`config.mk`:
```
export PLATFORM = asap7
export DESIGN_NAME = logic_unit_pipe
export DESIGN_NICKNAME = d
export VERILOG_FILES = /design/src/rtl/logic_unit_pipe.sv
export SDC_FILE = /design/constraint.sdc
export NUM_CORES = 1
export LEC_CHECK = 0
export ABC_AREA = 0
export BUFFER_PORTS_ARGS = -buffer_cell BUFx2_ASAP7_75t_R
export CORE_MARGIN = 1.2
export CORE_UTILIZATION = 48
export CORNER = TC
export DETAILED_ROUTE_END_ITERATION = 10
export PLACE_DENSITY_LB_ADDON = 0.12
export REMOVE_ABC_BUFFERS = 1
export SLEW_MARGIN = 15
export SYNTH_ARGS = -nofsm -noshare
export SYNTH_HDL_FRONTEND = slang
export SYNTH_SLANG_ARGS = --single-unit
```
`constraint.sdc`:
```
# times in ps, capacitances in fF
create_clock -name clk -period 405 [get_ports clk]
set_clock_uncertainty 20 [all_clocks]
set_input_delay 40.5 -clock clk [delete_from_list [all_inputs] [get_ports clk]]
set_output_delay 40.5 -clock clk [all_outputs]
set_load 5 [all_outputs]
```
`src/rtl/logic_unit_pipe.sv`:
```
`default_nettype none
// ============================================================================
//  Module   : logic_unit_pipe
//  Purpose  : Registered WIDTH-bit bitwise logic unit (8 gate functions).
//             Results are held in a 2-entry in-order output queue with
//             valid/ready handshakes on both sides. The unit also provides
//             reduction flags for the head result and a wrapping count of
//             completed output handshakes.
//  Revision : 1.0  initial release
// ============================================================================
module logic_unit_pipe #(
    parameter int WIDTH = 8,
    parameter int CNT_W = 8
) (
    input  logic             clk,
    input  logic             rst_n,
    input  logic             in_valid,
    output logic             in_ready,
    input  logic [2:0]       op,
    input  logic [WIDTH-1:0] a,
    input  logic [WIDTH-1:0] b,
    output logic             out_valid,
    input  logic             out_ready,
    output logic [WIDTH-1:0] y,
    output logic             red_and,
    output logic             red_or,
    output logic             red_xor,
    output logic [CNT_W-1:0] ops_done
);

    localparam logic [2:0] c_OP_AND  = 3'b000;
    localparam logic [2:0] c_OP_OR   = 3'b001;
    localparam logic [2:0] c_OP_XOR  = 3'b010;
    localparam logic [2:0] c_OP_NOTA = 3'b011;
    localparam logic [2:0] c_OP_NAND = 3'b100;
    localparam logic [2:0] c_OP_NOR  = 3'b101;
    localparam logic [2:0] c_OP_XNOR = 3'b110;
    localparam logic [2:0] c_OP_PASS = 3'b111;

    // Queue occupancy; the encoding equals the number of held entries.
    typedef enum logic [1:0] {
        S_EMPTY = 2'd0,
        S_ONE   = 2'd1,
        S_FULL  = 2'd2
    } state_t;

    state_t             state_q, state_d;
    logic [WIDTH-1:0]   head_q,  head_d;
    logic [WIDTH-1:0]   tail_q,  tail_d;
    logic [CNT_W-1:0]   ops_done_q, ops_done_d;

    logic               w_push;
    logic               w_pop;
    logic [WIDTH-1:0]   w_result;
    logic [WIDTH-1:0]   w_y;

    // Handshake qualifiers derive only from registered state, so in_ready
    // never depends combinationally on out_ready.
    assign in_ready  = (state_q != S_FULL);
    assign out_valid = (state_q != S_EMPTY);
    assign w_push    = in_valid & in_ready;
    assign w_pop     = out_valid & out_ready;

    // Bitwise gate function selected by op.
    always_comb begin
        w_result = '0;
        case (op)
            c_OP_AND:  w_result = a & b;
            c_OP_OR:   w_result = a | b;
            c_OP_XOR:  w_result = a ^ b;
            c_OP_NOTA: w_result = ~a;
            c_OP_NAND: w_result = ~(a & b);
            c_OP_NOR:  w_result = ~(a | b);
            c_OP_XNOR: w_result = ~(a ^ b);
            c_OP_PASS: w_result = a;
            default:   w_result = '0;
        endcase
    end

    // Queue next-state: head is the oldest entry; vacated slots are cleared
    // so an empty queue always presents zero.
    always_comb begin
        state_d    = state_q;
        head_d     = head_q;
        tail_d     = tail_q;
        ops_done_d = w_pop ? (ops_done_q + CNT_W'(1)) : ops_done_q;
        case (state_q)
            S_EMPTY: begin
                if (w_push) begin
                    head_d  = w_result;
                    state_d = S_ONE;
                end
            end
            S_ONE: begin
                case ({w_push, w_pop})
                    2'b10: begin
                        tail_d  = w_result;
                        state_d = S_FULL;
                    end
                    2'b01: begin
                        head_d  = '0;
                        state_d = S_EMPTY;
                    end
                    2'b11: begin
                        head_d  = w_result;
                    end
                    default: ;
                endcase
            end
            S_FULL: begin
                if (w_pop) begin
                    head_d  = tail_q;
                    tail_d  = '0;
                    state_d = S_ONE;
                end
            end
            default: begin
                head_d  = '0;
                tail_d  = '0;
                state_d = S_EMPTY;
            end
        endcase
    end

    // State registers with synchronous active-low reset.
    always_ff @(posedge clk) begin
        if (!rst_n) begin
            state_q    <= S_EMPTY;
            head_q     <= '0;
            tail_q     <= '0;
            ops_done_q <= '0;
        end else begin
            state_q    <= state_d;
            head_q     <= head_d;
            tail_q     <= tail_d;
            ops_done_q <= ops_done_d;
        end
    end

    // Head presentation and reductions, forced to zero when the queue is empty.
    always_comb begin
        w_y     = out_valid ? head_q : '0;
        y       = w_y;
        red_and = out_valid & (&w_y);
        red_or  = |w_y;
        red_xor = ^w_y;
    end

    assign ops_done = ops_done_q;

endmodule
`default_nettype wire

```
# Word-level counts from Yosys, hierarchy flattened
# Cells that the tools add are included.
# Widths: inputs -> output; s select.
# totals
latchBits,0
romBits,0
word_cells,56
reg_bits,26
ramBits,0
input_bits,23
out_inout_bits,21
mem_count,0
# op_classes
muxes,13
n_reduce_logical,9
eq_ne,18
bitwise_logic,11
n_addsub,1
n_lt_le_gt_ge,0
n_shift,0
mul,0
div,0
# op_table
op,n
$pmux 8 s8,1
$pmux 8 s3,2
$mux 8,5
$not 8->8,4
$pmux 8 s2,1
$eq 3x3->1 const B,4
$reduce_and 3->1,3
$add 8x1->8 const B,1
$and 8x8->8,1
$ne 2x2->1 const B,4
$or 8x8->8,1
$reduce_and 8->1,1
$reduce_or 8->1,1
$reduce_xor 8->1,1
$xor 8x8->8,1
$eq 2x2->1 const B,3
$eq 3x2->1 const B,2
$pmux 2 s3,1
$eq 2x1->1 const B,2
$mux 2,2
$pmux 2 s2,1
$and 1x1->1,3
$eq 3x1->1 const B,1
$logic_not 3->1,1
other kinds (5),5

# Depth between registers and ports, before layout
# Gate-level depths: netlist of the first run.
# logic_depth
word_depth,5
ltp_mapped,7
mapped_depth_nobuf,5

# Worst setup path after synthesis of the first run
# No wires, ideal clock.
# synth_path
kind,register to register
from,reg state_q[0]
to,reg ops_done_q[7] (netlist: ops_done[7])
path_stages_with_launch,7
path_slack_ps,107.9
arrival_time_ps,262.3
setup_time_ps,14.9
path_buffers,1
required_ps,370.1
period_less_slack_ps,297.1
cell_sequence,DFFHQNx1 > AND2x4 > OR5x1 > BUFx3 > OR5x1 > XNOR2x1 > AND2x4
# synth_between
elab_chain_len,2
# synth_lines
item,line,text
from (decl),47,"state_t state_q, state_d;"
from (signal assigned),133,state_q <= state_d;
$reduce_bool 2->1,60,assign out_valid = (state_q != S_EMPTY);
$and 1x1->1,62,assign w_pop = out_valid & out_ready;
to (signal assigned),136,ops_done_q <= ops_done_d;
to (decl),50,"logic [CNT_W-1:0] ops_done_q, ops_done_d;"
# No other way between the ends.
# A chain may end at the register's enable or synchronous reset.

# Final worst setup path of the first run
# layout_path
from,reg head_q[7]
to,out red_xor
# layout_between
elab_chain_len,2
# layout_lines
item,line,text
from (decl),48,"logic [WIDTH-1:0] head_q, head_d;"
from (signal assigned),129,head_q <= '0;
from (signal assigned),134,head_q <= head_d;
$mux 8,142,w_y = out_valid ? head_q : '0;
$reduce_xor 8->1,146,red_xor = ^w_y;
to (decl),27,"output logic red_xor,"
# No other way between the ends.

==> impl_results.md, run 1 <==
* Storage cell area at 7.58 µm²
* Port Buffers at 43
* Post-synth top area share at a little over a quarter
* Fillers at roughly 340
* Pwr Density at 6060 nW/µm²
* Synth Register Bits at 26
* Antenna viol nets, final at 0
* P&R area growth vs syn at 13.9%
* M4 wire length at 47 µm
* M3 Use GR at 12.2%
* M2 Wirelength at 199 µm
* Netlist cell types at 26
* HP Class: in -> reg
* Fmax at 2920 MHz
* Util after Layout at 56.8%
* Critical Path Sink Type: output port
* Htree depth at 1
* Final period utilization at between 80% and 90%
* Drt drc at 0
* Drt pass-1 iters at 3
* Share of cells above drive strength 1 at 45.4%
* Detail Placement HPWL at 408 µm
* M3 routed WL at 231 µm
* Area of the multi-input gates at 19.0 µm²
* Cts-stage hold buffer count at 0
* IO Count at 44
* Worst Max-Slew Pin Slew at 104 ps
* Worst-Skew Late Latency at roughly 50 ps
* Avg Cell Area, Syn at 0.122 µm²
* CTS Root Cell: BUFx2
* Mean routed wirelength per cell at 1.52 µm
* Max Root-Sink Buffers at 2
* Vias after detailed routing at 2111
* DR iter-0 viols at 51
* Total gr overflow at 0
* Tmin final at 342 ps
* Mapped cell area at 29.1 µm²
* Critical path class: reg -> out
* Status: finished, final reports clean
* Final setup violation count at 0
* Clock transition at path regs at 43 ps
* Gpl congestion at ~0.52
* First-pass GRT wire length at about 850 µm
* Routed WL at 497 µm
* Critical Path Start Type: flop
* Starting Density at 49.9%
* Worst EP required at 345 ps
* Pins Over Slew Limit at 0
* Core area at 58.4 µm²
* Most Crowded Layer GR: M2
* Final #Nets at 296
* Top post-synthesis cells by area: DFFHQNx1 26%, OA211x2 10%, NAND2x1 9.0%
* M2 Resource Use GR at roughly 14%
* Yosys top cell by area: DFFHQNx1
* CTS tree: built
* Clk sinks at 26
* Final Hold Viols at 0
* Max cap viols at 0
* Vias in the first global route at 1956
* Worst vdd ir at ~1.7 mV
* Post-Syn Instances at 238
* Post-CTS Resized at 0
* Overall routing resource usage at 6.18%
* DIE AREA at 104 µm²
* GR Layer Usage M4 at under 10%
* Largest net degree at the start of global routing at 25
* Ys Warns at 1
* Vias per Instance at 6.46
* Ant diodes at 0
* RSZ-0062 raised after global routing: false
* Total Power at ~0.2 mW
* Crit path max fanout at 5
* CP Data Arrival Time at 282 ps
* CTS Buf Count at 3
* Sequential area share after synthesis at 26.0%
* Std-Cell Rows at 28
* Post CTS Setup Buffer Count at 0
* P_leak at 26.9 nW
* Setup_tns at 0 ps
* Max_slew headroom at between 60% and 70%
* Die height at approximately 10 µm
* Die X at 10.2 µm
[routing by layer]
layer / part of all wire (%) / up-vias
M6: 0 / 0
M2: 40 / 1111
M7: 0 / -
M4: 9.5 / 19
M5: 3.8 / 0
M3: 46 / 95
M1: - / 886
[state kept, by name (all words and copies together) (netlist names)]
register,cells
tail_q,8
state_q,2
ops_done,8
head_q,8
[kinds of logic after synthesis]
group,synth area share [%]
AND/OR/NAND/NOR,25.5
AO/OA/AOI/OAI,26.3
buffers and inverters,8.65
flip-flops,26.0
XOR/XNOR,9.95
adder cells (fa/ha/maj),3.60
[synthesized netlist by cell type]
library cell   n
BUFx2         13
DFFHQNx1      26
OAI21x1        3
AND2x2        13
XNOR2x2        8
OR2x2          1
OR3x1         15
MAJx2          8
OR5x1          2
NAND2x1       30
AND3x1         5
OA211x2       25
AO21x1        12
AO22x1         1
XNOR2x1        1
AOI211x1       1
INVx1         30
BUFx3          3
OAI22x1        8
NOR2x1         9
AND5x1         1
OR4x1          3
XOR2x2         9
AND4x1         1
AND2x4         2
OA221x2        8
[layout by cell type, fill, tap and decap left out, types with 9 or more instances in the layout]
cell type  count
INVx1         30
BUFx2         46
OR3x1         15
NOR2x1         9
XOR2x2         9
NAND2x1       30
AND2x2        13
AO21x1        12
OA211x2       25
DFFHQNx1      26
[stage by stage]
stage | worst slack (ps) | instance area, µm² | hold slack (ps) | instances
3_5_place_dp | 86.6 | 33.0 | 34.2 | 324
4_1_cts | 62.2 | 33.2 | 3.53 | 327
2_1_floorplan | 84.0 | 27.9 | 17.0 | 222
6_report | 62.9 | 33.2 | 3.51 | 327
5_1_grt | 54.6 | 33.2 | 3.67 | 327
3_3_place_gp | 88.7 | 33.0 | 34.2 | 324
[layout make-up]
| type | instances | share of cell area [%] |
|---|---|---|
| well taps | 56 | 4.92 |
| flip-flops and latches | 26 | 22.8 |
| repair buffers | 46 | 10.2 |
| multi-input cells | 166 | 57.4 |
| clock buffers | 3 | 0.659 |
| inverters | 30 | 3.95 |
[report_power, final]
part | switching, mW | total, mW | leakage (nW) | internal [mW]
sequential | 0.00582 | 0.0874 | 5.78 | 0.0816
combinational | 0.0396 | 0.0839 | 20.9 | 0.0442
clock | 0.0220 | 0.0298 | 0.205 | 0.00780
[critical path, stage by stage, from the launching register on]
cell and delay, ps:
DFFHQNx1 78, XNOR2x2 44, XNOR2x2 29, XNOR2x2 33
AND2x2 19, BUFx2 27
[final timing paths]
check	startpoint	endpoint	slack, ps	cells past startpoint
setup / recovery	head_q[7]	red_xor	63	5
hold / removal	rst_n	ops_done[0]	4	2
setup reg to reg	state_q[1]	ops_done[7]	113	5
hold reg to reg	tail_q[7]	tail_q[7]	33	1
(Power assumes the default switching activity.)
==> run 2, diff against run 1 <==
ABC_AREA = 1   (was 0)
clock period = 280 ps   (was 405 ps; I/O delays follow)
==> run 2 against run 1 <==
Compared with the run above: the run now ends with negative setup slack unresolved; total power increased by 75%; area after synthesis increased by 40%; die area increased by 30%; sequential power increased by 46%; worst hold slack got worse by 1.2 ps; clock power increased by 73%; count of clock-buffer cells in the layout increased by 1; utilization increased by 1.3 points; first-iteration DRC count decreased by 27%; critical path depth increased by 2; combinational power increased by 110%; via count increased by 37%; largest cell class unchanged; highest routed layer unchanged.
==> impl_results.md, run 2 <==
* Drt pass-1 iters at 3 (unchanged)
* Yosys top cell by area: DFFHQNx1
* Std-Cell Rows at 33 (+18%)
* HP Class: in -> reg
* Crit path max fanout at 7 (+2)
* Most frequent cells in the layout: 72 x NAND2x1, 45 x NOR2x1, 43 x AOI21x1, 43 x BUFx2, 30 x INVx1
* Setup_tns at -162 ps (-162 ps)
* Worst R2R Path Depth at 8 (+3)
* Starting Density at 50.0% (+0.10 points)
* CTS Buf Count at 3 (unchanged)
* Worst-Skew Late Latency at 50 ps (about the same)
* Final period utilization at 123%
* Htree depth at 1 (unchanged)
* Critical Path Sink Type: output port
* Storage cell area at 7.58 µm² (unchanged)
* Share of cells above drive strength 1 at 31.0% (-14 points)
* Die X at 11.6 µm (+14%)
* Final #Nets at 437 (+48%)
* Detail Placement HPWL at 610 µm (+49%)
* Netlist cell types at 29 (+12%)
* Clock transition at path regs at 47 ps (+4 ps)
* DP Worst Slack at -6.91 ps (-93.5 ps)
* Violated checks: negative setup slack
* Top post-synthesis cells by area: DFFHQNx1 19%, NAND2x1 16%, AOI21x1 12%
* RSZ-0062 raised after global routing: true
* CTS tree: built
* Pwr Density at 7440 nW/µm² (+23%)
* P_leak at 40.6 nW (+51%)
* Post-synth top area share at 18.6% (-7.4 points)
* Final setup violation count at 10 (+10)
* Sequential area share after synthesis at 18.6% (-7.4 points)
* Fillers at 494 (+44%)
* Tmin final at approximately 350 ps
* Synth Register Bits at 26 (unchanged)
* Worst Max-Slew Pin Slew at 142 ps (+38.7 ps)
* Vias after detailed routing at 2884 (+37%)
* Overall routing resource usage at 6.67% (+0.48 points)
* Status: finished with violations
* Avg Cell Area, Syn at 0.113 µm² (-7.5%)
* Dpl cell area at 45.9 µm² (+39%)
* CP Data Arrival Time at 297 ps (+16 ps)
* Antenna viol nets, final at 0 (unchanged)
* Hold WS at 2.33 ps (-1.18 ps)
* Flop-to-flop setup slack at -0.9 ps (-114 ps)
* Worst setup path start: state_q[1]
* Vias in the first global route at 2811 (+44%)
* Routed WL at 713 µm (+43%)
* Worst vdd ir at 2.30 mV (+36%)
* Total gr overflow at 0 (unchanged)
* R2R Path End: tail_q[4]
* Gpl congestion at 0.538 (+2.7%)
* Core area at 81.3 µm² (+39%)
* Die height at 11.6 µm (+14%)
* Count leader, synth: NAND2x1
* Ant diodes at 0 (unchanged)
* First-pass GRT wire length at 1230 µm (+44%)
* IO Count at 44 (unchanged)
* P&R area growth vs syn at 16.2%
* CP Capture Point: red_xor
* Fmax at 2900 MHz
* Ys Warns at 1 (unchanged)
* Worst EP required at 232 ps (-112 ps)
* CTS Root Cell: BUFx2
* DIE AREA at 135 µm² (+30%)
* Clk sinks at 26 (unchanged)
* Port Buffers at 43 (unchanged)
* Async set-reset flop share out of synthesis at 0% (unchanged)
* Critical path class: reg -> out
* Commonest non-fill, non-tap cell in the layout: NAND2x1
* Largest net degree at the start of global routing at 17 (-32%)
* Post-Syn Instances at 359 (+51%)
* Drt drc at 0 (unchanged)
* Synth Flop Type: DFFHQNx1
* DR iter-0 viols at 37 (-27%)
* Synth top cells by count: 73 x NAND2x1, 45 x NOR2x1, 43 x AOI21x1
* Reg2reg start: state_q[1]
* Vias per Instance at 6.02 (-6.7%)
* Final WS setup at -65.4 ps (-128 ps)
* Pins Over Slew Limit at 0 (unchanged)
* Final Hold Viols at 0 (unchanged)
* WHS Path Cells at 4 (+2)
* Mean routed wirelength per cell at 1.49 µm (-2.1%)
* Critical Path Start Type: flop
* Mapped cell area at 40.7 µm² (+40%)
* Max_slew headroom at 55.5% (-12 points)
* Max Root-Sink Buffers at 2 (unchanged)
* Max cap viols at 0 (unchanged)
* Util after Layout at 58.1% (+1.3 points)
* Post-route cell area at 47.3 µm² (+42%)
* Area of the multi-input gates at 29.7 µm² (+56%)
[run 2: cell count changes after synthesis, sizes merged, moves of 9 or more]
cell and delta:
NAND2 +46, AOI21 +43, NOR2 +38, OA211 -24, NAND3 +14, OAI21 +12
OA21 +11, XNOR2 -9
[run 2: critical path, cell delays in order (launching register included)]
cell and delay (ps):
DFFHQNx1 70, NAND2x2 29, INVx2 15, AO21x1 27, AO21x1 25, XOR2x2 33, XOR2x2 27, BUFx6f 20
[run 2: cell families after synthesis]
| kind of cell | Yosys count | share of synthesized area, % |
|---|---|---|
| AND/OR/NAND/NOR | 173 | 41.3 |
| AO/OA/AOI/OAI | 92 | 26.0 |
| buffers and inverters | 55 | 9.00 |
| flip-flops | 26 | 18.6 |
| XOR/XNOR | 13 | 5.13 |
[run 2: report_power, final]
part           switching (mW)  leakage (nW)  internal (mW)  total (mW)
clock                  0.0338         0.341         0.0176      0.0515
combinational           0.101          34.5         0.0710       0.172
sequential            0.00548          5.81          0.123       0.128
total                   0.140          40.6          0.212       0.351
[run 2: area by class of cell]
type	instances	area share (%)
clock buffer	4	0.709
timing repair buffer	69	12.7
multi-input combinational	278	62.8
sequential	26	16.0
inverter	36	3.64
tap	66	4.07
[run 2: repair_timing]
item                       CTS  global route
setup endpoints to repair   16            22
pin swaps                    3             1
setup buffers                1             1
hold buffers                 2             0
gates resized for setup     14            11
hold endpoints to repair     3             0
[run 2: worst min path at each step]
stage | endpoint | startpoint | slack (ps)
finish | ops_done[4] | rst_n | 2
detailed placement | ops_done[3] | ops_done[3] | 44
floorplan | head_q[0] | rst_n | 8
CTS | ops_done[4] | rst_n | 2
global route | ops_done[4] | rst_n | 3
global placement | ops_done[3] | ops_done[3] | 44
[run 2: per-layer routing]
layer	GRT usage, %	wire length (µm)	up-vias
M6	0	0	0
M5	1.46	14	0
M7	0	0	-
M2	15.0	291	1521
M4	1.38	42	9
M3	14.2	365	83
M1	-	-	1271
[run 2: through the flow]
step	power (mW)	std cells
2_1_floorplan	0.254	340
3_3_place_gp	0.296	472
3_5_place_dp	0.298	472
4_1_cts	0.351	478
5_1_grt	0.365	479
6_report	0.351	479
==> run 3, diff against run 2 <==
clock period = 360 ps   (was 280 ps; I/O delays follow)
==> run 3 against run 2 <==
Compared with the run above: the flow now finishes without violations; non-clock buffer count shrank 10; critical path type unchanged; clock power down 20%; first-iteration DRC count fell by 38%; global-route usage increased by 0.13 points; total power down 24%.
==> impl_results.md, run 3 (synthesized netlist as in run 2, its figures left out) <==
* Final setup violation count at 0 (-10)
* IO Count at 44 (unchanged)
* Final Hold Viols at 0 (unchanged)
* Drt pass-1 iters at 3 (unchanged)
* CP Cell Sequence: NAND2x2, INVx2, AO21x1, AO21x1, XOR2x2, XOR2x2, BUFx6f
* Worst path slowest cell: DFFHQNx1
* Die X at 11.6 µm (unchanged)
* Largest net degree at the start of global routing at 16 (-1)
* M4 wire length at 41 µm (-2.4%)
* Core area at 81.3 µm² (unchanged)
* Mean routed wirelength per cell at 1.53 µm (+2.5%)
* Final WS setup at 7.80 ps (+73.2 ps)
* Fmax at between 2000 and 3000 MHz
* Pwr Density at 5860 nW/µm² (-21%)
* P&R area growth vs syn at 12.4%
* Max_slew headroom at 55.7% (+0.23 points)
* Vias in the first global route at 2748 (-2.2%)
* CTS Root Cell: BUFx2
* Worst vdd ir at 1.38 mV (-40%)
* CTS Buf Count at 3 (unchanged)
* Worst Max-Slew Pin Slew at 142 ps (-0.738 ps)
* Flop-to-flop setup slack at 28 ps (+29 ps)
* Critical Path Sink Type: output port
* M3 routed WL at 357 µm (-2.2%)
* Hold WS at 8.14 ps (+5.80 ps)
* Share of cells above drive strength 1 at 28.2% (-2.8 points)
* Critical Path Start Type: flop
* Starting Density at 50.0% (unchanged)
* Worst EP required at 304 ps (+72 ps)
* CTS tree: built
* Htree depth at 1 (unchanged)
* Buffer and inverter count on the worst path at 2 (unchanged)
* Drt drc at 0 (unchanged)
* Worst Hold Launch: rst_n
* CP max stage delay at 69 ps (about the same)
* Routed WL at 717 µm (+0.56%)
* Clk sinks at 26 (unchanged)
* Hold Crit Endpoint: ops_done[4]
* HP Class: in -> reg
* Final period utilization at 97.8%
* Detail Placement HPWL at 600 µm (-1.6%)
* DR iter-0 viols at 23 (-38%)
* Pins Over Slew Limit at 0 (unchanged)
* Util after Layout at 56.2% (-1.9 points)
* Overall routing resource usage at 6.79% (+0.13 points)
* Vias after detailed routing at 2826 (-2.0%)
* Std-Cell Rows at 33 (unchanged)
* Vias per Instance at 6.01 (-0.13%)
* P_leak at 37.4 nW (-8.0%)
* Clock transition at path regs at 46 ps (about the same)
* Most frequent cells in the layout: 74 x NAND2x1, 47 x BUFx2, 45 x NOR2x1
* DP Worst Slack at 39.9 ps (+46.8 ps)
* RSZ-0062 raised after global routing: true
* CP Data Arrival Time at 296 ps (about the same)
* Tmin final at 352 ps
* Port Buffers at 43 (unchanged)
* Worst-Skew Late Latency at 52 ps (+2 ps)
* First-pass GRT wire length at 1240 µm (+1.1%)
* Critical path class: reg -> out
* Status: finished, final reports clean
* WHS Path Cells at 4 (unchanged)
* Gpl congestion at 0.556 (+3.4%)
* Commonest non-fill, non-tap cell in the layout: NAND2x1
* M2 Wirelength at 302 µm (+3.8%)
* Max cap viols at 0 (unchanged)
* Total gr overflow at 0 (unchanged)
* Antenna viol nets, final at 0 (unchanged)
* Crit path max fanout at 5 (-2)
* Reg2reg start: state_q[1]
* Crit. path cell count at 7 (unchanged)
* R2R Path End: tail_q[4]
* Ant diodes at 0 (unchanged)
* Final #Nets at 428 (-2.1%)
* Setup_tns at 0 ps (+162 ps)
* Largest delay share family, worst path: flip-flops
* Die height at 11.6 µm (unchanged)
* DIE AREA at 135 µm² (unchanged)
* Max Root-Sink Buffers at 2 (unchanged)
* Fillers at 498 (+0.81%)
* Worst R2R Path Depth at 8 (unchanged)
run 3: changes by cell type in the layout (fill, tap and decap cells not counted), moves of 2 or more:
cell	change
INVx1	+2
NAND2x1	+2
BUFx6f	-6
BUFx2	+4
BUFx3	-7
run 3: layout make-up:
type / count / area, µm² / share of cell area [%]
Clock buffer: 4 / 0.335 / 0.733
Inverter: 36 / 1.66 / 3.64
Multi-Input combinational cell: 279 / 29.5 / 64.6
Sequential cell: 26 / 7.58 / 16.6
Tap cell: 66 / 1.92 / 4.21
Timing Repair Buffer: 59 / 4.69 / 10.3
run 3: what timing repair did:
action	in CTS	in global routing
hold endpoints to repair	3	0
endpoints found under the setup margin	1	2
gates cloned	1	0
setup buffers	5	1
gates resized for setup	0	3
hold buffers	2	0
pin swaps	1	1
run 3: worst max path at each step:
stage | from | to | slack [ps]
global placement | state_q[1] | red_xor | 43
CTS | state_q[0] | red_xor | 0.9
floorplan | state_q[1] | red_xor | -15
global route | state_q[1] | red_xor | -3
detailed placement | state_q[1] | red_xor | 40
finish | state_q[1] | red_xor | 8
run 3: report_power, final:
part | internal, mW | leakage, nW | switching (mW)
Combinational | 0.0503 | 31.2 | 0.0771
Clock | 0.0137 | 0.341 | 0.0272
Sequential | 0.0956 | 5.81 | 0.00403
Total | 0.160 | 37.4 | 0.108
run 3: per-stage QoR:
stage | instances | power (mW) | instance area (µm²)
after floorplan | 340 | 0.198 | 38.7
after global routing | 470 | 0.278 | 45.7
after detailed placement | 457 | 0.226 | 44.5
after global placement | 457 | 0.226 | 44.5
after CTS | 469 | 0.267 | 45.6
final | 470 | 0.268 | 45.7
run 3: worst register-to-register path, delay by kind of cell, from the launching register on:
family / cells / stage delay, ps
buffers and inverters: 4 / 96
and+or+nand+nor: 2 / 85
DFF: 1 / 70
AOI/OAI and AO/OA: 2 / 52
run 3: routing by layer:
| layer | vias to the layer above | share of wire [%] | track usage [%] |
|---|---|---|---|
| M1 | 1254 | - | - |
| M2 | 1469 | 42 | 15.3 |
| M3 | 91 | 50 | 14.6 |
| M4 | 12 | 5.7 | 1.21 |
| M5 | 0 | 2.1 | 1.55 |
| M6 | 0 | 0 | 0 |
| M7 | - | 0 | 0 |
